This design was run with modified .lib files in place of the original ASAP7 PDK's. Gate delays, capacitances and power were changed (see the excerpt below), so these are not the results of the original ASAP7. The PDK's .lef, .gds and wire RC files are unchanged.

<file path="src/rtl/fetch_mem_arbiter.sv">
// fetch_mem_arbiter: shares one fixed-latency memory port between IF and MEM stages.
// Define ARB_RR_EN for round-robin arbitration; the default is fixed MEM-over-IF priority.
module fetch_mem_arbiter #(
    parameter int ADDR_W      = 32,
    parameter int DATA_W      = 32,
    parameter int WAIT_STATES = 4
) (
    input  logic              clk,
    input  logic              rst,
    input  logic              if_req,
    input  logic [ADDR_W-1:0] if_addr,
    output logic [DATA_W-1:0] if_rdata,
    output logic              if_ready,
    input  logic              mem_rd_req,
    input  logic              mem_wr_req,
    input  logic [ADDR_W-1:0] mem_addr,
    input  logic [DATA_W-1:0] mem_wdata,
    output logic [DATA_W-1:0] mem_rdata,
    output logic              mem_ready,
    output logic              freeze_if,
    output logic              freeze_mem,
    output logic              ram_en,
    output logic              ram_we,
    output logic [ADDR_W-1:0] ram_addr,
    output logic [DATA_W-1:0] ram_wdata,
    input  logic [DATA_W-1:0] ram_rdata
);
    localparam int CW = (WAIT_STATES > 1) ? $clog2(WAIT_STATES) : 1;

    typedef enum logic [1:0] {IDLE, ACCESS, DONE} state_t;

    state_t        state, state_n;
    logic [CW-1:0] cnt;
    logic          owner_mem, wr, mem_req, grant, pick_mem, last;

    assign mem_req = mem_rd_req | mem_wr_req;
    assign last    = cnt == CW'(WAIT_STATES - 1);

`ifdef ARB_RR_EN
    logic rr_mem;
    assign pick_mem = mem_req & (~if_req | rr_mem);
    always_ff @(posedge clk or posedge rst)
        if (rst) rr_mem <= 1'b1;
        else if (grant) rr_mem <= ~pick_mem;
`else
    assign pick_mem = mem_req;
`endif

    always_ff @(posedge clk or posedge rst)
        if (rst) state <= IDLE;
        else state <= state_n;

    always_comb begin
        grant   = (state == IDLE) & (mem_req | if_req);
        state_n = grant ? ACCESS : (state == ACCESS) ? (last ? DONE : ACCESS) : IDLE;
    end

    assign ram_en     = state == ACCESS;
    assign ram_we     = ram_en & wr;
    assign if_ready   = (state == DONE) & ~owner_mem;
    assign mem_ready  = (state == DONE) & owner_mem;
    assign freeze_if  = if_req & ~if_ready;
    assign freeze_mem = mem_req & ~mem_ready;

    // Request, address and data are only sampled at grant; ACCESS runs on the latched copies.
    always_ff @(posedge clk or posedge rst) begin
        if (rst) begin
            cnt       <= '0;
            owner_mem <= 1'b0;
            wr        <= 1'b0;
            ram_addr  <= '0;
            ram_wdata <= '0;
            if_rdata  <= '0;
            mem_rdata <= '0;
        end else begin
            if (grant) begin
                cnt       <= '0;
                owner_mem <= pick_mem;
                wr        <= pick_mem & mem_wr_req;
                ram_addr  <= pick_mem ? mem_addr : if_addr;
                ram_wdata <= mem_wdata;
            end
            if (state == ACCESS) cnt <= cnt + 1'b1;
            if (state == ACCESS && last && !wr && owner_mem) mem_rdata <= ram_rdata;
            if (state == ACCESS && last && !wr && !owner_mem) if_rdata <= ram_rdata;
        end
    end
endmodule

</file>
<file path="config.mk">
export PLATFORM = asap7
export DESIGN_NAME = fetch_mem_arbiter
export DESIGN_NICKNAME = d
export VERILOG_FILES = /design/src/rtl/fetch_mem_arbiter.sv
export SDC_FILE = /design/constraint.sdc
export NUM_CORES = 1
export LEC_CHECK = 0
export BC_NLDM_LIB_FILES = /design/modified/asap7sc7p5t_AO_RVT_FF_nldm_211120.lib /design/modified/asap7sc7p5t_INVBUF_RVT_FF_nldm_220122.lib /design/modified/asap7sc7p5t_OA_RVT_FF_nldm_211120.lib /design/modified/asap7sc7p5t_SIMPLE_RVT_FF_nldm_211120.lib /design/modified/asap7sc7p5t_SEQ_RVT_FF_nldm_220123.lib
export BUFFER_PORTS_ARGS = -buffer_cell BUFx4_ASAP7_75t_R
export CORE_ASPECT_RATIO = 1.5
export CORE_MARGIN = 2
export CORE_UTILIZATION = 35
export CORNER = BC
export CTS_CLUSTER_SIZE = 30
export DETAILED_ROUTE_END_ITERATION = 8
export PLACE_DENSITY_LB_ADDON = 0.05
export SLEW_MARGIN = 20
export SYNTH_ARGS = -nofsm -noshare
export SYNTH_HDL_FRONTEND = slang
export SYNTH_SLANG_ARGS = --single-unit
</file>
<file path="constraint.sdc">
# times in ps, capacitances in fF
create_clock -name clk -period 410 [get_ports clk]
set_clock_uncertainty 20 [all_clocks]
set_input_delay 82 -clock clk [delete_from_list [all_inputs] [get_ports clk]]
set_output_delay 82 -clock clk [all_outputs]
set_load 1 [all_outputs]
</file>
<file path="asap7_excerpts/config.mk">
# Some lines of asap7/config.mk
# A value set with ?= is a default, which the design's own settings replace.
export DONT_USE_CELLS          = *x1p*_ASAP7* *xp*_ASAP7*
export DONT_USE_CELLS          += SDF* ICG*
export MIN_ROUTING_LAYER       ?= M2
export MIN_CLK_ROUTING_LAYER   ?= M4
export MAX_ROUTING_LAYER       ?= M7
</file>
<file path="asap7_excerpts/tech.lef">
# Some lines of asap7/lef/asap7_tech_1x_201209.lef
LAYER M2
  TYPE ROUTING ;
  DIRECTION HORIZONTAL ;
  WIDTH 0.018 ;
  PITCH 0.045 0.036 ;
END M2
LAYER M3
  TYPE ROUTING ;
  DIRECTION VERTICAL ;
  PITCH 0.036 ;
  WIDTH 0.018 ;
END M3
LAYER M4
  TYPE ROUTING ;
  DIRECTION HORIZONTAL ;
  PITCH 0.048 ;
  WIDTH 0.024 ;
END M4
LAYER M5
  TYPE ROUTING ;
  DIRECTION VERTICAL ;
  PITCH 0.048 ;
  WIDTH 0.024 ;
END M5
LAYER M6
  TYPE ROUTING ;
  DIRECTION HORIZONTAL ;
  PITCH 0.064 ;
  WIDTH 0.032 ;
END M6
LAYER M7
  TYPE ROUTING ;
  DIRECTION VERTICAL ;
  PITCH 0.064 ;
  WIDTH 0.032 ;
  TYPE ROUTING ;
  DIRECTION VERTICAL ;
END M7
# Some lines of asap7/lef/asap7sc7p5t_28_R_1x_220121a.lef
SITE asap7sc7p5t
  CLASS CORE ;
  SIZE 0.054 BY 0.270 ;
END asap7sc7p5t
</file>
<file path="asap7_excerpts/setRC.tcl">
# Some lines of asap7/setRC.tcl
# kohm/um and fF/um, for estimates until the routed wires are extracted.
set_layer_rc -layer M2 -resistance 4.62311E-02 -capacitance 1.84542E-01
set_layer_rc -layer M3 -resistance 3.63251E-02 -capacitance 1.53955E-01
set_layer_rc -layer M4 -resistance 2.03083E-02 -capacitance 1.89434E-01
set_layer_rc -layer M5 -resistance 1.93005E-02 -capacitance 1.71593E-01
set_layer_rc -layer M6 -resistance 1.18619E-02 -capacitance 1.76146E-01
set_layer_rc -layer M7 -resistance 1.25311E-02 -capacitance 1.47030E-01
set_wire_rc -signal -resistance 3.23151E-02 -capacitance 1.73323E-01
set_wire_rc -clock -resistance 5.13971E-02 -capacitance 1.44549E-01
</file>
<file path="asap7_excerpts/modified/cells.lib">
/* Modified .lib (not the original ASAP7 values) */
/* Excerpt of the modified library that the flow read. It holds, for a selection of cell families,
   the type with the most instances after synthesis of the first run. Some cells of the worst setup
   path after layout of the first run are included. Some of that path's arcs have their delay table,
   with only the index points near the path's slews and loads. The other tables are samples, cut to
   their first index points. All files have the units and conditions of the first. Everything else
   is left out. */
/* /design/modified/asap7sc7p5t_AO_RVT_FF_nldm_211120.lib (modified) */
library (asap7sc7p5t_AO_RVT_FF_nldm_211120) {
  delay_model : table_lookup;
  capacitive_load_unit (1,ff);
  leakage_power_unit : "1pW";
  time_unit : "1ps";
  voltage_unit : "1V";
  nom_voltage : 0.77;
  lu_table_template (delay_template_7x7_x1) {
    variable_1 : input_net_transition;
    variable_2 : total_output_net_capacitance;
  }
  cell (AO21x1_ASAP7_75t_R) {
    area : 0.08748;
    leakage_power () {
      value : 141.886;
    }
    pin (Y) {
      direction : output;
      function : "(A1 * A2) + (B)";
      max_capacitance : 46.08;
      timing () {
        related_pin : "A1";
        timing_sense : positive_unate;
        timing_type : combinational;
        cell_rise (delay_template_7x7_x1) {
          index_1 ("5, 10, 20");
          index_2 ("0.72, 1.44");
          values ( \
            "16.6124, 19.6771", \
            "17.7953, 20.8649", \
            "19.7537, 22.8795" \
          );
        }
      }
    }
    pin (A1) {
      direction : input;
      capacitance : 0.465006;
    }
    pin (A2) {
      direction : input;
      capacitance : 0.47563;
    }
    pin (B) {
      direction : input;
      capacitance : 0.475847;
    }
  }
}
/* /design/modified/asap7sc7p5t_INVBUF_RVT_FF_nldm_220122.lib (modified) */
library (asap7sc7p5t_INVBUF_RVT_FF_nldm_211120) {
  lu_table_template (delay_template_7x7_x1) {
    variable_1 : input_net_transition;
    variable_2 : total_output_net_capacitance;
  }
  power_lut_template (power_template_7x7_x1) {
    variable_1 : input_transition_time;
    variable_2 : total_output_net_capacitance;
  }
  cell (BUFx2_ASAP7_75t_R) {
    area : 0.0729;
    leakage_power () {
      value : 210.488;
    }
    pin (Y) {
      direction : output;
      function : "A";
      max_capacitance : 92.16;
    }
    pin (A) {
      direction : input;
      capacitance : 0.490486;
    }
  }
  cell (BUFx4_ASAP7_75t_R) {
    area : 0.10206;
    pin (Y) {
      direction : output;
      function : "A";
      max_capacitance : 184.32;
      timing () {
        related_pin : "A";
        timing_sense : positive_unate;
        timing_type : combinational;
        cell_fall (delay_template_7x7_x1) {
          index_1 ("5, 10, 20, 40");
          index_2 ("2.88, 5.76, 11.52");
          values ( \
            "29.5578, 33.5593, 40.2029", \
            "31.9065, 35.9814, 42.649", \
            "37.3179, 41.3689, 48.0335", \
            "47.0101, 51.1454, 57.8677" \
          );
        }
      }
    }
    pin (A) {
      direction : input;
      capacitance : 0.494671;
    }
  }
  cell (INVx1_ASAP7_75t_R) {
    area : 0.04374;
    leakage_power () {
      value : 74.6911;
    }
    pin (Y) {
      direction : output;
      function : "!A";
      max_capacitance : 46.08;
      timing () {
        related_pin : "A";
        timing_sense : negative_unate;
        timing_type : combinational;
        cell_rise (delay_template_7x7_x1) {
          index_1 ("20, 40");
          index_2 ("2.88, 5.76");
          values ( \
            "21.5396, 31.7284", \
            "28.7305, 41.0155" \
          );
        }
      }
      internal_power () {
        related_pin : "A";
        rise_power (power_template_7x7_x1) {
          index_1 ("5, 10");
          index_2 ("0.72, 1.44, 2.88");
          values ( \
            "0.146747, 0.151136, 0.154737", \
            "0.141292, 0.143934, 0.146607" \
          );
        }
      }
    }
    pin (A) {
      direction : input;
      capacitance : 0.74525;
    }
  }
}
/* /design/modified/asap7sc7p5t_OA_RVT_FF_nldm_211120.lib (modified) */
library (asap7sc7p5t_OA_RVT_FF_nldm_211120) {
  lu_table_template (delay_template_7x7_x1) {
    variable_1 : input_net_transition;
    variable_2 : total_output_net_capacitance;
  }
  power_lut_template (power_template_7x7_x1) {
    variable_1 : input_transition_time;
    variable_2 : total_output_net_capacitance;
  }
  cell (OA21x2_ASAP7_75t_R) {
    area : 0.10206;
    leakage_power () {
      value : 159.831;
    }
    pin (Y) {
      direction : output;
      function : "(A1 * B) + (A2 * B)";
      max_capacitance : 92.16;
      timing () {
        related_pin : "A1";
        timing_sense : positive_unate;
        timing_type : combinational;
        cell_rise (delay_template_7x7_x1) {
          index_1 ("5, 10");
          index_2 ("1.44, 2.88, 5.76");
          values ( \
            "14.3599, 16.6833, 20.6631", \
            "15.7017, 18.0256, 22.0023" \
          );
        }
      }
      internal_power () {
        related_pin : "B";
        when : "(!A1 * A2)";
        rise_power (power_template_7x7_x1) {
          index_1 ("5, 10");
          index_2 ("1.44, 2.88, 5.76");
          values ( \
            "0.190146, 0.198946, 0.208751", \
            "0.184979, 0.193195, 0.203522" \
          );
        }
      }
    }
    pin (A1) {
      direction : input;
      capacitance : 0.500869;
    }
    pin (A2) {
      direction : input;
      capacitance : 0.525277;
    }
    pin (B) {
      direction : input;
      capacitance : 0.51542;
    }
  }
}
/* /design/modified/asap7sc7p5t_SIMPLE_RVT_FF_nldm_211120.lib (modified) */
library (asap7sc7p5t_SIMPLE_RVT_FF_nldm_250407) {
  lu_table_template (delay_template_7x7) {
    variable_1 : input_net_transition;
    variable_2 : total_output_net_capacitance;
  }
  cell (AND3x1_ASAP7_75t_R) {
    area : 0.08748;
    cell_leakage_power : 142.506;
    leakage_power () {
      value : 142.506;
    }
    pin (Y) {
      direction : output;
      function : "(A * B * C)";
      max_capacitance : 46.08;
      timing () {
        related_pin : "A";
        timing_sense : positive_unate;
        timing_type : combinational;
        cell_rise (delay_template_7x7) {
          index_1 ("40, 80");
          index_2 ("1.44, 2.88");
          values ( \
            "21.7484, 25.5888", \
            "25.8322, 29.6321" \
          );
        }
      }
    }
    pin (A) {
      direction : input;
      capacitance : 0.633722;
    }
    pin (B) {
      direction : input;
      capacitance : 0.594074;
    }
    pin (C) {
      direction : input;
      capacitance : 0.626054;
    }
  }
  cell (NAND2x1_ASAP7_75t_R) {
    area : 0.08748;
    cell_leakage_power : 181.827;
    leakage_power () {
      value : 181.827;
    }
    pin (Y) {
      direction : output;
      function : "(!A) + (!B)";
      max_capacitance : 46.08;
      timing () {
        related_pin : "A";
        timing_sense : negative_unate;
        timing_type : combinational;
        cell_rise (delay_template_7x7) {
          index_1 ("5, 10");
          index_2 ("0.72, 1.44, 2.88");
          values ( \
            "10.3916, 13.0746, 18.2901", \
            "12.5879, 15.287, 20.5379" \
          );
        }
      }
    }
    pin (A) {
      direction : input;
      capacitance : 0.776866;
    }
    pin (B) {
      direction : input;
      capacitance : 0.777996;
    }
  }
  cell (NOR2x1_ASAP7_75t_R) {
    area : 0.08748;
    cell_leakage_power : 79.3601;
    leakage_power () {
      value : 79.3601;
    }
    pin (Y) {
      direction : output;
      function : "(!A * !B)";
      max_capacitance : 46.08;
      timing () {
        related_pin : "B";
        timing_sense : negative_unate;
        timing_type : combinational;
        cell_fall (delay_template_7x7) {
          index_1 ("10, 20, 40");
          index_2 ("0.72, 1.44");
          values ( \
            "9.15092, 11.7033", \
            "11.3653, 14.7402", \
            "14.3399, 18.7268" \
          );
        }
      }
    }
    pin (A) {
      direction : input;
      capacitance : 1.18749;
    }
    pin (B) {
      direction : input;
      capacitance : 1.20357;
    }
  }
  cell (OR2x2_ASAP7_75t_R) {
    area : 0.08748;
    cell_leakage_power : 175.15;
    leakage_power () {
      value : 175.15;
    }
    pin (Y) {
      direction : output;
      function : "(A) + (B)";
      max_capacitance : 92.16;
      timing () {
        related_pin : "A";
        timing_sense : positive_unate;
        timing_type : combinational;
        cell_rise (delay_template_7x7) {
          index_1 ("5, 10");
          index_2 ("1.44, 2.88, 5.76");
          values ( \
            "17.1404, 19.9668, 24.9493", \
            "19.0133, 21.8323, 26.8241" \
          );
        }
      }
    }
    pin (A) {
      direction : input;
      capacitance : 0.545413;
    }
    pin (B) {
      direction : input;
      capacitance : 0.54344;
    }
  }
  cell (TIEHIx1_ASAP7_75t_R) {
    area : 0.04374;
    cell_leakage_power : 1.4097;
    leakage_power () {
      value : 1.4097;
    }
    pin (H) {
      direction : output;
      function : "1";
    }
  }
  cell (XOR2x2_ASAP7_75t_R) {
    area : 0.16038;
    cell_leakage_power : 397.454;
    leakage_power () {
      value : 397.454;
    }
    pin (Y) {
      direction : output;
      function : "(A * !B) + (!A * B)";
      max_capacitance : 92.16;
      timing () {
        related_pin : "A";
        timing_sense : non_unate;
        timing_type : combinational;
        cell_rise (delay_template_7x7) {
          index_1 ("5, 10, 20");
          index_2 ("1.44, 2.88");
          values ( \
            "22.7668, 25.3148", \
            "24.2129, 26.765", \
            "26.7281, 29.2823" \
          );
        }
      }
    }
    pin (A) {
      direction : input;
      capacitance : 1.03566;
    }
    pin (B) {
      direction : input;
      capacitance : 1.12501;
    }
  }
}
/* /design/modified/asap7sc7p5t_SEQ_RVT_FF_nldm_220123.lib (modified) */
library (asap7sc7p5t_SEQ_RVT_FF_nldm_220123) {
  lu_table_template (delay_template_7x7) {
    variable_1 : input_net_transition;
    variable_2 : total_output_net_capacitance;
  }
  power_lut_template (passive_power_template_7x1) {
    variable_1 : input_transition_time;
  }
  cell (DFFASRHQNx1_ASAP7_75t_R) {
    area : 0.37908;
    leakage_power () {
      value : 278.38;
    }
    pin (QN) {
      direction : output;
      function : "IQN";
      max_capacitance : 46.08;
      timing () {
        related_pin : "CLK";
        timing_sense : non_unate;
        timing_type : rising_edge;
        cell_fall (delay_template_7x7) {
          index_1 ("5, 10, 20");
          index_2 ("1.44, 2.88, 5.76");
          values ( \
            "37.2054, 43.0161, 51.8787", \
            "38.6197, 44.4309, 53.2909", \
            "41.192, 47.0112, 55.8716" \
          );
        }
      }
    }
    pin (CLK) {
      direction : input;
      capacitance : 0.372332;
      internal_power () {
        when : "(!D * !RESETN * !SETN * !QN)";
        rise_power (passive_power_template_7x1) {
          index_1 ("5, 10");
          values ( \
            "0.257565, 0.253838" \
          );
        }
      }
    }
    pin (D) {
      direction : input;
      capacitance : 0.461337;
    }
    pin (RESETN) {
      direction : input;
      capacitance : 0.594153;
    }
    pin (SETN) {
      direction : input;
      capacitance : 0.8617;
    }
    ff (IQN,IQNN) {
      clear : "!SETN";
      clocked_on : "CLK";
      next_state : "!D";
      preset : "!RESETN";
    }
  }
}
</file>
The following results are with the modified .lib, not the original.
Yosys cells after proc, flatten, opt, wreduce, memory -nomap -nowiden
Index checks and enable logic that the tools add are counted.
Widths: inputs -> output; s select.
- logic and storage cells: 38
- output and inout port bits: 134
- bits of input ports: 133
- register bits: 134
- bitwise gates (word level): 12
- add/subtract/negate cells: 1
- muxes and demuxes: 6
- reduce and logical (&&, ||, !) cells: 8
- eq/ne operators: 3
- operators by type and width (cell ; count):
    $mux 32 ; 1
    $mux 2 ; 5
    $and 1x1->1 ; 7
    $eq 2x2->1 const B ; 2
    $logic_and 1x1->1 ; 4
    $not 1->1 ; 3
    $add 2x1->2 const B ; 1
    $eq 2x1->1 const B ; 1
    $logic_not 1->1 ; 2
    $logic_not 2->1 ; 1
    $or 1x1->1 ; 2
    $reduce_bool 2->1 ; 1

Longest topological paths before layout
Gate-level depths: netlist of the first run.
- depth after elaboration: 5
- depth in mapped cells: 7
- gate-level depth less buffers: 4

Worst setup path before layout of the first run
No wires, ideal clock.
- path kind: input -> output
- start: input mem_rd_req
- end: output freeze_mem
- stages on the path: 4
- setup slack: 126.3 ps
- path buffers: 2
- required time: 308.0 ps
- arrival: 181.7 ps
- cell sequence: BUFx3 NOR2x2 BUFx2 NOR2x1
- cells in the longest elaborated chain, start to end: 2
- ends and longest elaborated chain (element ; RTL line ; source):
    start: declaration ; 14 ; input logic mem_rd_req,
    $or 1x1->1 ; 36 ; assign mem_req = mem_rd_req | mem_wr_req;
    $and 1x1->1 ; 63 ; assign freeze_mem = mem_req & ~mem_ready;
    end: declaration ; 21 ; output logic freeze_mem,
No other way between the ends.

Final worst setup path of the first run
- start: register state[1]
- end: output freeze_mem
- cells in the longest elaborated chain, start to end: 4
- ends and longest elaborated chain (element ; RTL line ; source):
    start: declaration ; 32 ; state_t state, state_n;
    start signal: assignment ; 51 ; else state <= state_n;
    $eq 2x2->1 ; 61 ; assign mem_ready = (state == DONE) & owner_mem;
    $and 1x1->1 ; 61 ;
    $not 1->1 ; 63 ;
    $and 1x1->1 ; 63 ;
No other way between the ends.

Use of the excerpt's cells after synthesis of the first run
- instances and area (library cell ; count ; total area (um2)):
    DFFASRHQNx1 ; 134 ; 50.797
    INVx1 ; 134 ; 5.861
    OA21x2 ; 129 ; 13.166
    NAND2x1 ; 66 ; 5.774
    OR2x2 ; 65 ; 5.686
    AO21x1 ; 33 ; 2.887
    BUFx2 ; 26 ; 1.895
    AND3x1 ; 5 ; 0.437
    NOR2x1 ; 3 ; 0.262
    XOR2x2 ; 1 ; 0.160
    TIEHIx1 ; 1 ; 0.044
    types not in the excerpt (11) ; 56 ; 5.351
    total ; 653 ; 92.321

Worst setup path after layout of the first run, arc by arc
With extracted wires. A load is pins plus wire; the timer also models wire resistance, so a delay can differ from the table's value at that load.
- path kind: register -> output
- clock arrival at the launching flip-flop: 93.6 ps
- arc by arc (library cell ; timing arc ; transitions ; input wire delay (ps) ; slew at the input (ps) ; load capacitance (fF) ; cell delay (ps) ; output arrival (ps)):
    DFFASRHQNx1 ; CLK to QN ; rise to fall ; 0.0 ; 16.0 ; 3.90 ; 48.7 ; 142.4
    INVx1 ; A to Y ; fall to rise ; 0.5 ; 30.9 ; 4.47 ; 31.6 ; 174.5
    AND3x1 ; A to Y ; rise to rise ; 0.1 ; 45.0 ; 2.29 ; 24.4 ; 198.9
    NOR2x1 ; B to Y ; rise to fall ; 0.4 ; 16.2 ; 0.64 ; 10.2 ; 209.5
    BUFx4 ; A to Y ; fall to fall ; 0.1 ; 19.4 ; 1.32 ; 34.8 ; 244.3
- arrival: 244.5 ps
- required time: 308.0 ps
- setup slack: 63.5 ps

The following results are with the modified .lib, not the original.
==> flow_summary.json, run 1 <==
{
  "status": "complete, no violations",
  "endpoint": "freeze_mem",
  "numCtsBuffers": 17,
  "wl_per_cell_microns": 2.09,
  "reg2regPathDepth": 4,
  "drv_cap": 0,
  "synth_common_cells": "DFFASRHQNx1 (134), INVx1 (134), OA21x2 (129)",
  "nFillCells": 1404,
  "grt_pass1_vias": 6633,
  "utilization_pct": 51.7,
  "drive_above_1_share_pct": 49.5,
  "p_sw_uw": 737,
  "postRouteWirelength_microns": 2580,
  "drc": 0,
  "fmax_ghz": 2.89,
  "ys_seq_elements": 134,
  "rows": 73,
  "dp_cells": 1171,
  "stdcell_count": 1236,
  "dr_wl_m4_microns": 376,
  "drt_iter0_drc": 119,
  "power_frac_comb_pct": 49.7,
  "reg2reg_slack_ps": 96,
  "worst-path-max-fanout": 6,
  "slew_violations": 0,
  "hold_violations": 0,
  "dominantRegCellSynth": "DFFASRHQNx1",
  "dieArea_sq_um": 412,
  "crit_path_start_kind": "flop",
  "internal_power_mw": 1.57,
  "yosys_warnings": 1,
  "switching_share_pct": 31.9,
  "ir_drop_mv": 3.45,
  "cp.depth": 4,
  "die_h_microns": 23.9,
  "slowest_delay_ps": 49,
  "dieWidth_microns": 17.3,
  "areaGrowthSynthToFinish_pct": 45.5,
  "grt_use_total_pct": 7.59,
  "yosys-top-cells-area": "DFFASRHQNx1 (55%), OA21x2 (14%), INVx1 (6.3%)",
  "vias_per_cell": 5.65,
  "slew_headroom_pct": 29.6,
  "clk_latency_ps": 94,
  "tns_ps": 0,
  "hold_slack_ps": 9.06,
  "m3_length_microns": 1100,
  "r2r_end": "if_rdata[24]",
  "critPathTopFamily": "buffers and inverters",
  "syn_inst": 653,
  "antenna_cells": 0,
  "async_reset_ff_share_pct": 100,
  "boundaryPins": 267,
  "cts_max_level": 4,
  "fin_crit_ps": 346,
  "p_leak_nw": 139,
  "timing.rr.start": "state[1]",
  "total_power_mw": 2.31,
  "seqPwrFrac_pct": 34.5,
  "cts_tree": "done",
  "coreArea_sq_um": 260,
  "max_slew.worst_pin.slew_ps": 225,
  "clockRootBuffer": "BUFx4",
  "start_util_pct": 35.5,
  "rsz0062_at_grt": "false",
  "ant_nets": 0,
  "slowest_stage": "DFFASRHQNx1",
  "yosysUniqueCellTypes": 22,
  "end_kind": "primary output",
  "syn_area_sq_um": 92.3,
  "grt_start_max_net_pins": 65,
  "yosysSeqAreaShare_pct": 55.0,
  "dr.pass1.iters": 4,
  "critPathRequiredTime_ps": 308,
  "gp_congestion": 0.570,
  "cts_num_sinks": 134,
  "holdCritPathClass": "primary input to flop",
  "yosysTopAreaCell": "DFFASRHQNx1",
  "dpl_worst_slack_ps": 80.8,
  "post-route-period-util_pct": 84.5,
  "wirelength_m2_microns": 884,
  "nNetsFinal": 1210,
  "setup_ws_ps": 63.5,
  "yosysTopAreaCellShare_pct": 55.0,
  "grt_pass1_wl_microns": 3890,
  "clockPowerShare_pct": 15.8,
  "clk_pin_slew_ps": 16,
  "critical_path_class": "flop to primary output",
  "setup_viol": 0,
  "fin_area_sq_um": 134,
  "crit_start": "state[1]",
  "grt.overflow.total": 0,
  "vias": 6981,
  "power.density_mw_per_mm2": 17200,
  "avgSynthCellArea_sq_um": 0.141,
  "path_buf_inv": 2,
  "numPortBuffers": 266,
  "crit_chain": "INVx1 -> AND3x1 -> NOR2x1 -> BUFx4",
  "cp.arrival_ps": 244,
  "place_hpwl_microns": 2010,
  "cts_buffer_depth": 2,
  "placed_area_sq_um": 128
}
-- flip-flops by register name, summed over array words and instances (netlist names) --
| name | flops |
|---|---|
| cnt | 2 |
| if_rdata | 32 |
| mem_rdata | 32 |
| owner_mem | 1 |
| ram_addr | 32 |
| ram_wdata | 32 |
| state | 2 |
| wr | 1 |
-- placed cells by master, fill, tap and decap left out, drive strengths merged --
cell type  netlist  final
NAND2           66     66
BUF             40    332
OAI22            1      1
AND3             5      5
AOI21            1      1
OAI21            1      1
OA21           129    129
XOR2             1      1
DFFASRHQN      134    134
INV            134    146
OR5              2      2
AO21            34     34
AND2             2      2
TIEHI            1    134
OR3             33     33
OR2             65     65
NOR2             4      4
-- routing by layer --
metal	part of all wire, %	GRT usage [%]	up-vias
M2	34	14.5	3659
M4	15	5.49	156
M3	43	13.7	444
M6	0	0	0
M7	0	0	-
M5	8.4	4.10	2
M1	-	-	2720
-- power groups by stage --
stage               logic [mW]  clock network, mW  registers (mW)
floorplan                0.694                  0           0.796
global placement          1.16                  0           0.807
detailed placement        1.16                  0           0.808
CTS                       1.17              0.375           0.799
global route              1.23              0.391           0.812
finish                    1.15              0.364           0.798
-- cells by family after synthesis --
logic type	share of synthesized area (%)
and+or+nand+nor	16.9
buffers and inverters	9.95
AOI/OAI and AO/OA	17.9
DFF	55.0
xor gates and xnor gates	0.174
other	0.0474
-- worst min-delay path by stage --
stage / startpoint / end / slack, ps / depth (start not counted)
after floorplan: owner_mem / owner_mem / 17 / 1
after global placement: owner_mem / owner_mem / 20 / 1
after detailed placement: owner_mem / owner_mem / 19 / 1
after CTS: mem_wdata[2] / ram_wdata[2] / 4 / 3
after global routing: mem_wdata[26] / ram_wdata[26] / 2 / 3
final: mem_wdata[26] / ram_wdata[26] / 9 / 3
-- tightest hold or removal path, delay by kind of cell --
kind | cells | cell delay, ps
compound gates | 1 | 10
buf+inv | 1 | 24
simple gates | 1 | 19
-- timing repair --
action,4_1_cts,5_1_grt
setup buffers,0,0
endpoints found under the hold margin,65,0
gates resized for setup,0,0
hold buffers,33,0
-- cell type report --
| cell class | instances | area (sq um) | share of cell area [%] |
|---|---|---|---|
| Sequential cell | 134 | 50.8 | 37.8 |
| Multi-Input combinational cell | 344 | 32.3 | 24.1 |
| Timing Repair Buffer | 312 | 30.9 | 23.0 |
| Inverter | 134 | 5.89 | 4.38 |
| Tie cell | 134 | 5.86 | 4.36 |
| Tap cell | 146 | 4.26 | 3.17 |
| Clock buffer | 20 | 3.66 | 2.72 |
| Clock inverter | 12 | 0.627 | 0.467 |
No activity file was read; power rests on OpenSTA's default activity.
==> run 2, diff against run 1 <==
==> constraint.sdc (replaced) <==
# times in ps, capacitances in fF
create_clock -name clk -period 351 [get_ports clk]
set_clock_uncertainty 20 [all_clocks]
set_input_delay 70.2 -clock clk [delete_from_list [all_inputs] [get_ports clk]]
set_output_delay 70.2 -clock clk [all_outputs]
set_load 1 [all_outputs]
The following results are with the modified .lib, not the original.
==> run 2 against run 1 <==
  * Clock power up 27%
  * Utilization is 2.2 points higher
  * Die area is the same
  * Combinational power grew 18%
  * Worst setup slack lost 49 ps
  * Wire length increased by 1.7%
  * Worst hold slack better by 3.8 ps
  * Flip-flop and latch count did not move
  * Critical path depth unchanged
  * Non-clock buffer count grew 70
  * Total power grew 19%
==> flow_summary.json, run 2 (same netlist as run 1, synthesis figures left out) <==
{
  "hold_violations": 0,
  "boundaryPins": 267,
  "total_power_mw": 2.75,
  "clockRootBuffer": "BUFx4",
  "ant_nets": 0,
  "r2r_end": "if_rdata[16]",
  "cts_num_sinks": 134,
  "critPathTopFamily": "buffers and inverters",
  "coreArea_sq_um": 260,
  "hp-start": "mem_addr[2]",
  "die_h_microns": 23.9,
  "dr.pass1.iters": 4,
  "vias_per_cell": 5.58,
  "slew_headroom_pct": 69.9,
  "fin_crit_ps": 336,
  "place_hpwl_microns": 2010,
  "dieWidth_microns": 17.3,
  "end_kind": "primary output",
  "cts_buffer_depth": 2,
  "slowest_stage": "DFFASRHQNx1",
  "grt.overflow.total": 0,
  "final_common_cell": "BUFx4",
  "nFillCells": 1450,
  "crit_chain": "INVx1 -> AND3x1 -> NOR2x1 -> BUFx4",
  "clk_latency_ps": 94,
  "cp.arrival_ps": 246,
  "dr_wl_m4_microns": 337,
  "cts_max_level": 4,
  "dpl_worst_slack_ps": 65.1,
  "postRouteWirelength_microns": 2630,
  "placed_area_sq_um": 128,
  "power_frac_comb_pct": 49.3,
  "areaGrowthSynthToFinish_pct": 51.7,
  "drt_iter0_drc": 131,
  "fmax_ghz": 2.97,
  "numPortBuffers": 266,
  "clockPowerShare_pct": 16.7,
  "drv_cap": 0,
  "numCtsBuffers": 17,
  "start_util_pct": 35.5,
  "grt_start_max_net_pins": 49,
  "reg2reg_slack_ps": 59,
  "fin_area_sq_um": 140,
  "internal_power_mw": 1.88,
  "critPathRequiredTime_ps": 261,
  "p_leak_nw": 149,
  "holdCritPathClass": "primary input to flop",
  "cts_tree": "done",
  "wirelength_m2_microns": 945,
  "setup_ws_ps": 14.7,
  "crit_path_start_kind": "flop",
  "stdcell_count": 1306,
  "path_buf_inv": 2,
  "rows": 73,
  "critical_path_class": "flop to primary output",
  "crit_start": "state[1]",
  "drive_above_1_share_pct": 52.8,
  "grt_pass1_vias": 7013,
  "setup_viol": 0,
  "seqPwrFrac_pct": 33.9,
  "clk_pin_slew_ps": 17,
  "grt_use_total_pct": 7.73,
  "gp_congestion": 0.563,
  "endpoint": "freeze_mem",
  "tns_ps": 0,
  "reg2regPathDepth": 5,
  "grt_pass1_wl_microns": 3950,
  "p_sw_uw": 871,
  "post-route-period-util_pct": 95.8,
  "rsz0062_at_grt": "false",
  "timing.rr.start": "state[1]",
  "drc": 0,
  "power.density_mw_per_mm2": 19600,
  "m3_length_microns": 1130,
  "dp_cells": 1173,
  "status": "complete, no violations",
  "switching_share_pct": 31.7,
  "dieArea_sq_um": 412,
  "worst-path-max-fanout": 6,
  "max_slew.worst_pin.slew_ps": 96.4,
  "ir_drop_mv": 4.30,
  "hold_slack_ps": 12.8,
  "vias": 7282,
  "final_cell_mix": "BUFx4 (267), INVx1 (136), DFFASRHQNx1 (134), TIEHIx1 (134), OA21x2 (129)",
  "wl_per_cell_microns": 2.01,
  "utilization_pct": 53.9,
  "nNetsFinal": 1280,
  "antenna_cells": 0,
  "slowest_delay_ps": 49,
  "cp.depth": 4,
  "slew_violations": 0
}
-- run 2: layout make-up --
type,instances,area (sq um),share of cell area [%]
clock buffer,25,4.32,3.08
clock inverter,7,0.394,0.281
inverter,134,5.89,4.21
multi-input combinational,344,32.3,23.1
sequential,134,50.8,36.3
tap,146,4.26,3.04
tie,134,5.86,4.18
timing repair buffer,382,36.2,25.9
-- run 2: how the worst min path moves through the flow --
stage                   end  slack, ps  cells past startpoint
5_1_grt        ram_addr[15]          5                      4
2_1_floorplan     owner_mem         17                      1
3_3_place_gp      owner_mem         19                      1
4_1_cts        if_rdata[22]       0.01                      3
3_5_place_dp      owner_mem         19                      1
6_report        ram_addr[2]         13                      4
-- run 2: power by group through the flow --
stage / Clock, mW / Combinational, mW / Sequential (mW)
2_1_floorplan: 0 / 0.810 / 0.930
3_3_place_gp: 0 / 1.36 / 0.945
3_5_place_dp: 0 / 1.36 / 0.944
6_report: 0.461 / 1.36 / 0.933
5_1_grt: 0.490 / 1.45 / 0.950
4_1_cts: 0.473 / 1.39 / 0.935
-- run 2: what timing repair did --
| item | in CTS | in global routing |
|---|---|---|
| setup buffers | 0 | 0 |
| endpoints found under the hold margin | 115 | 5 |
| hold buffers | 100 | 1 |
| gates resized for setup | 0 | 0 |
-- run 2: tightest hold or removal path, stage by stage --
cell	delay (ps)
BUFx4	24
OR2x2	19
AO21x1	18
OA21x2	11
-- run 2: metal layers --
metal | share of wire, % | up-vias | global-route usage (%)
M1 | - | 2860 | -
M2 | 36 | 3833 | 15.0
M3 | 43 | 445 | 14.2
M4 | 13 | 142 | 5.30
M5 | 8.0 | 2 | 3.95
M6 | 0 | 0 | 0
M7 | 0 | - | 0
==> run 3, diff against run 2 <==
--- a/config.mk
+++ b/config.mk
@@ -7,6 +7,8 @@
 export LEC_CHECK = 0
 export BC_NLDM_LIB_FILES = /design/modified/asap7sc7p5t_AO_RVT_FF_nldm_211120.lib /design/modified/asap7sc7p5t_INVBUF_RVT_FF_nldm_220122.lib /design/modified/asap7sc7p5t_OA_RVT_FF_nldm_211120.lib /design/modified/asap7sc7p5t_SIMPLE_RVT_FF_nldm_211120.lib /design/modified/asap7sc7p5t_SEQ_RVT_FF_nldm_220123.lib
 export BUFFER_PORTS_ARGS = -buffer_cell BUFx4_ASAP7_75t_R
+export CELL_PAD_IN_SITES_DETAIL_PLACEMENT = 0
+export CELL_PAD_IN_SITES_GLOBAL_PLACEMENT = 1
 export CORE_ASPECT_RATIO = 1.5
 export CORE_MARGIN = 2
 export CORE_UTILIZATION = 35
The following results are with the modified .lib, not the original.
==> run 3 against run 2 <==
  * Non-clock buffer count stayed put
  * Flip-flop and latch count unchanged
  * Via count shrank 0.71%
  * Combinational power about the same
  * Fmax is 2.2% higher
  * Count of clock-buffer cells in the layout grew 2
  * Worst setup slack better by 7.2 ps
  * Clock power is 4% lower
  * Largest power group unchanged
==> flow_summary.json, run 3 (same netlist as run 1, synthesis figures left out) <==
{
  "status": "complete, no violations",
  "tns_ps": 0,
  "drt_iter0_drc": 99,
  "slowest_stage": "DFFASRHQNx1",
  "fmax_ghz": 3.04,
  "crit_start": "state[1]",
  "dieWidth_microns": 17.3,
  "areaGrowthSynthToFinish_pct": 51.8,
  "cts_max_level": 4,
  "clk_pin_slew_ps": 16,
  "slew_headroom_pct": 65.2,
  "vias": 7230,
  "utilization_pct": 53.9,
  "power.density_mw_per_mm2": 19500,
  "grt_pass1_vias": 6887,
  "holdCritPathClass": "primary input to asynchronous set/reset pin",
  "cts_tree": "done",
  "p_sw_uw": 860,
  "final_common_cell": "BUFx4",
  "dieArea_sq_um": 412,
  "grt_pass1_wl_microns": 4000,
  "rsz0062_at_grt": "false",
  "vias_per_cell": 5.54,
  "power_frac_comb_pct": 49.6,
  "final_cell_mix": "BUFx4 (267), INVx1 (137), DFFASRHQNx1 (134), TIEHIx1 (134), OA21x2 (129)",
  "grt.overflow.total": 0,
  "ant_nets": 0,
  "setup_viol": 0,
  "max_slew.worst_pin.slew_ps": 111,
  "critPathRequiredTime_ps": 261,
  "dp_cells": 1174,
  "numCtsBuffers": 17,
  "antenna_cells": 0,
  "p_leak_nw": 149,
  "cp.arrival_ps": 239,
  "cts_buffer_depth": 2,
  "seqPwrFrac_pct": 34.2,
  "drc": 0,
  "path_buf_inv": 2,
  "clk_latency_ps": 95,
  "slowest_delay_ps": 52,
  "postRouteWirelength_microns": 2640,
  "nFillCells": 1437,
  "die_h_microns": 23.9,
  "ir_drop_mv": 3.99,
  "post-route-period-util_pct": 93.8,
  "timing.rr.start": "state[0]",
  "fin_crit_ps": 329,
  "critical_path_class": "flop to primary output",
  "grt_use_total_pct": 7.83,
  "crit_path_start_kind": "flop",
  "hold_violations": 0,
  "post-cts-setup-buffers": 0,
  "stdcell_count": 1306,
  "drive_above_1_share_pct": 52.8,
  "critPathTopFamily": "buffers and inverters",
  "worst-path-max-fanout": 6,
  "end_kind": "primary output",
  "wl_per_cell_microns": 2.02,
  "crit_chain": "INVx2 -> AND3x1 -> NOR2x1 -> BUFx4",
  "cts_num_sinks": 134,
  "coreArea_sq_um": 260,
  "gp_congestion": 0.560,
  "clockPowerShare_pct": 16.2,
  "boundaryPins": 267,
  "numPortBuffers": 266,
  "place_hpwl_microns": 2010,
  "nNetsFinal": 1280,
  "grt_start_max_net_pins": 42,
  "switching_share_pct": 31.5,
  "clockRootBuffer": "BUFx4",
  "drv_cap": 0,
  "internal_power_mw": 1.87,
  "dr.pass1.iters": 2,
  "slew_violations": 0,
  "start_util_pct": 35.5,
  "rows": 73
}
[run 3: final timing paths]
path                            endpoint  slack (ps)  cells after the start
setup / recovery              freeze_mem          22                      4
hold / removal              ram_wdata[2]          12                      3
setup reg to reg           ram_wdata[12]          74                      5
hold reg to reg                owner_mem          19                      1
max in group asynchronous    if_rdata[1]         202                      4
min in group clk            ram_addr[18]          13                      4
[run 3: power groups by stage]
stage | clock [mW] | combinational, mW | sequential (mW)
2_1_floorplan | 0 | 0.810 | 0.930
3_3_place_gp | 0 | 1.36 | 0.944
3_5_place_dp | 0 | 1.36 | 0.944
4_1_cts | 0.455 | 1.38 | 0.935
5_1_grt | 0.476 | 1.45 | 0.950
6_report | 0.443 | 1.36 | 0.934
[run 3: layout make-up]
cell class | count | area [sq um] | area share (%)
Clock inverter | 5 | 0.219 | 0.156
Sequential cell | 134 | 50.8 | 36.3
Inverter | 134 | 5.90 | 4.21
Timing Repair Buffer | 382 | 36.4 | 26.0
Tie cell | 134 | 5.86 | 4.18
Multi-Input combinational cell | 344 | 32.3 | 23.1
Tap cell | 146 | 4.26 | 3.04
Clock buffer | 27 | 4.32 | 3.08
[run 3: layer usage]
layer / vias up / track usage (%) / wire, microns
M7: - / 0 / 0
M6: 0 / 0 / 0
M5: 0 / 3.84 / 191
M4: 129 / 5.90 / 368
M3: 430 / 13.6 / 1090
M2: 3811 / 15.7 / 985
M1: 2860 / - / -
[run 3: through the flow]
| stage | hold slack, ps | area, sq um | power (mW) | setup slack [ps] |
|---|---|---|---|---|
| final | 12.2 | 140 | 2.73 | 21.8 |
| after global routing | 5.29 | 140 | 2.88 | 6.95 |
| after CTS | 0.402 | 140 | 2.78 | 7.54 |
| after detailed placement | 18.2 | 128 | 2.30 | 52.9 |
| after global placement | 18.0 | 128 | 2.30 | 52.4 |
| after floorplan | 16.7 | 98.1 | 1.74 | 9.90 |
[run 3: what timing repair did]
action / 4_1_cts / 5_1_grt
hold buffers: 97 / 3
hold endpoints to repair: 134 / 4
gates resized for setup: 0 / 1
endpoints found under the setup margin: 0 / 2
[run 3: worst register-to-register path, delay by kind of cell, from the launching register on]
family                 cells  stage delay [ps]
buffers and inverters      1               49
and+or+nand+nor            2               68
DFF                        1               57
AOI/OAI and AO/OA          2               70
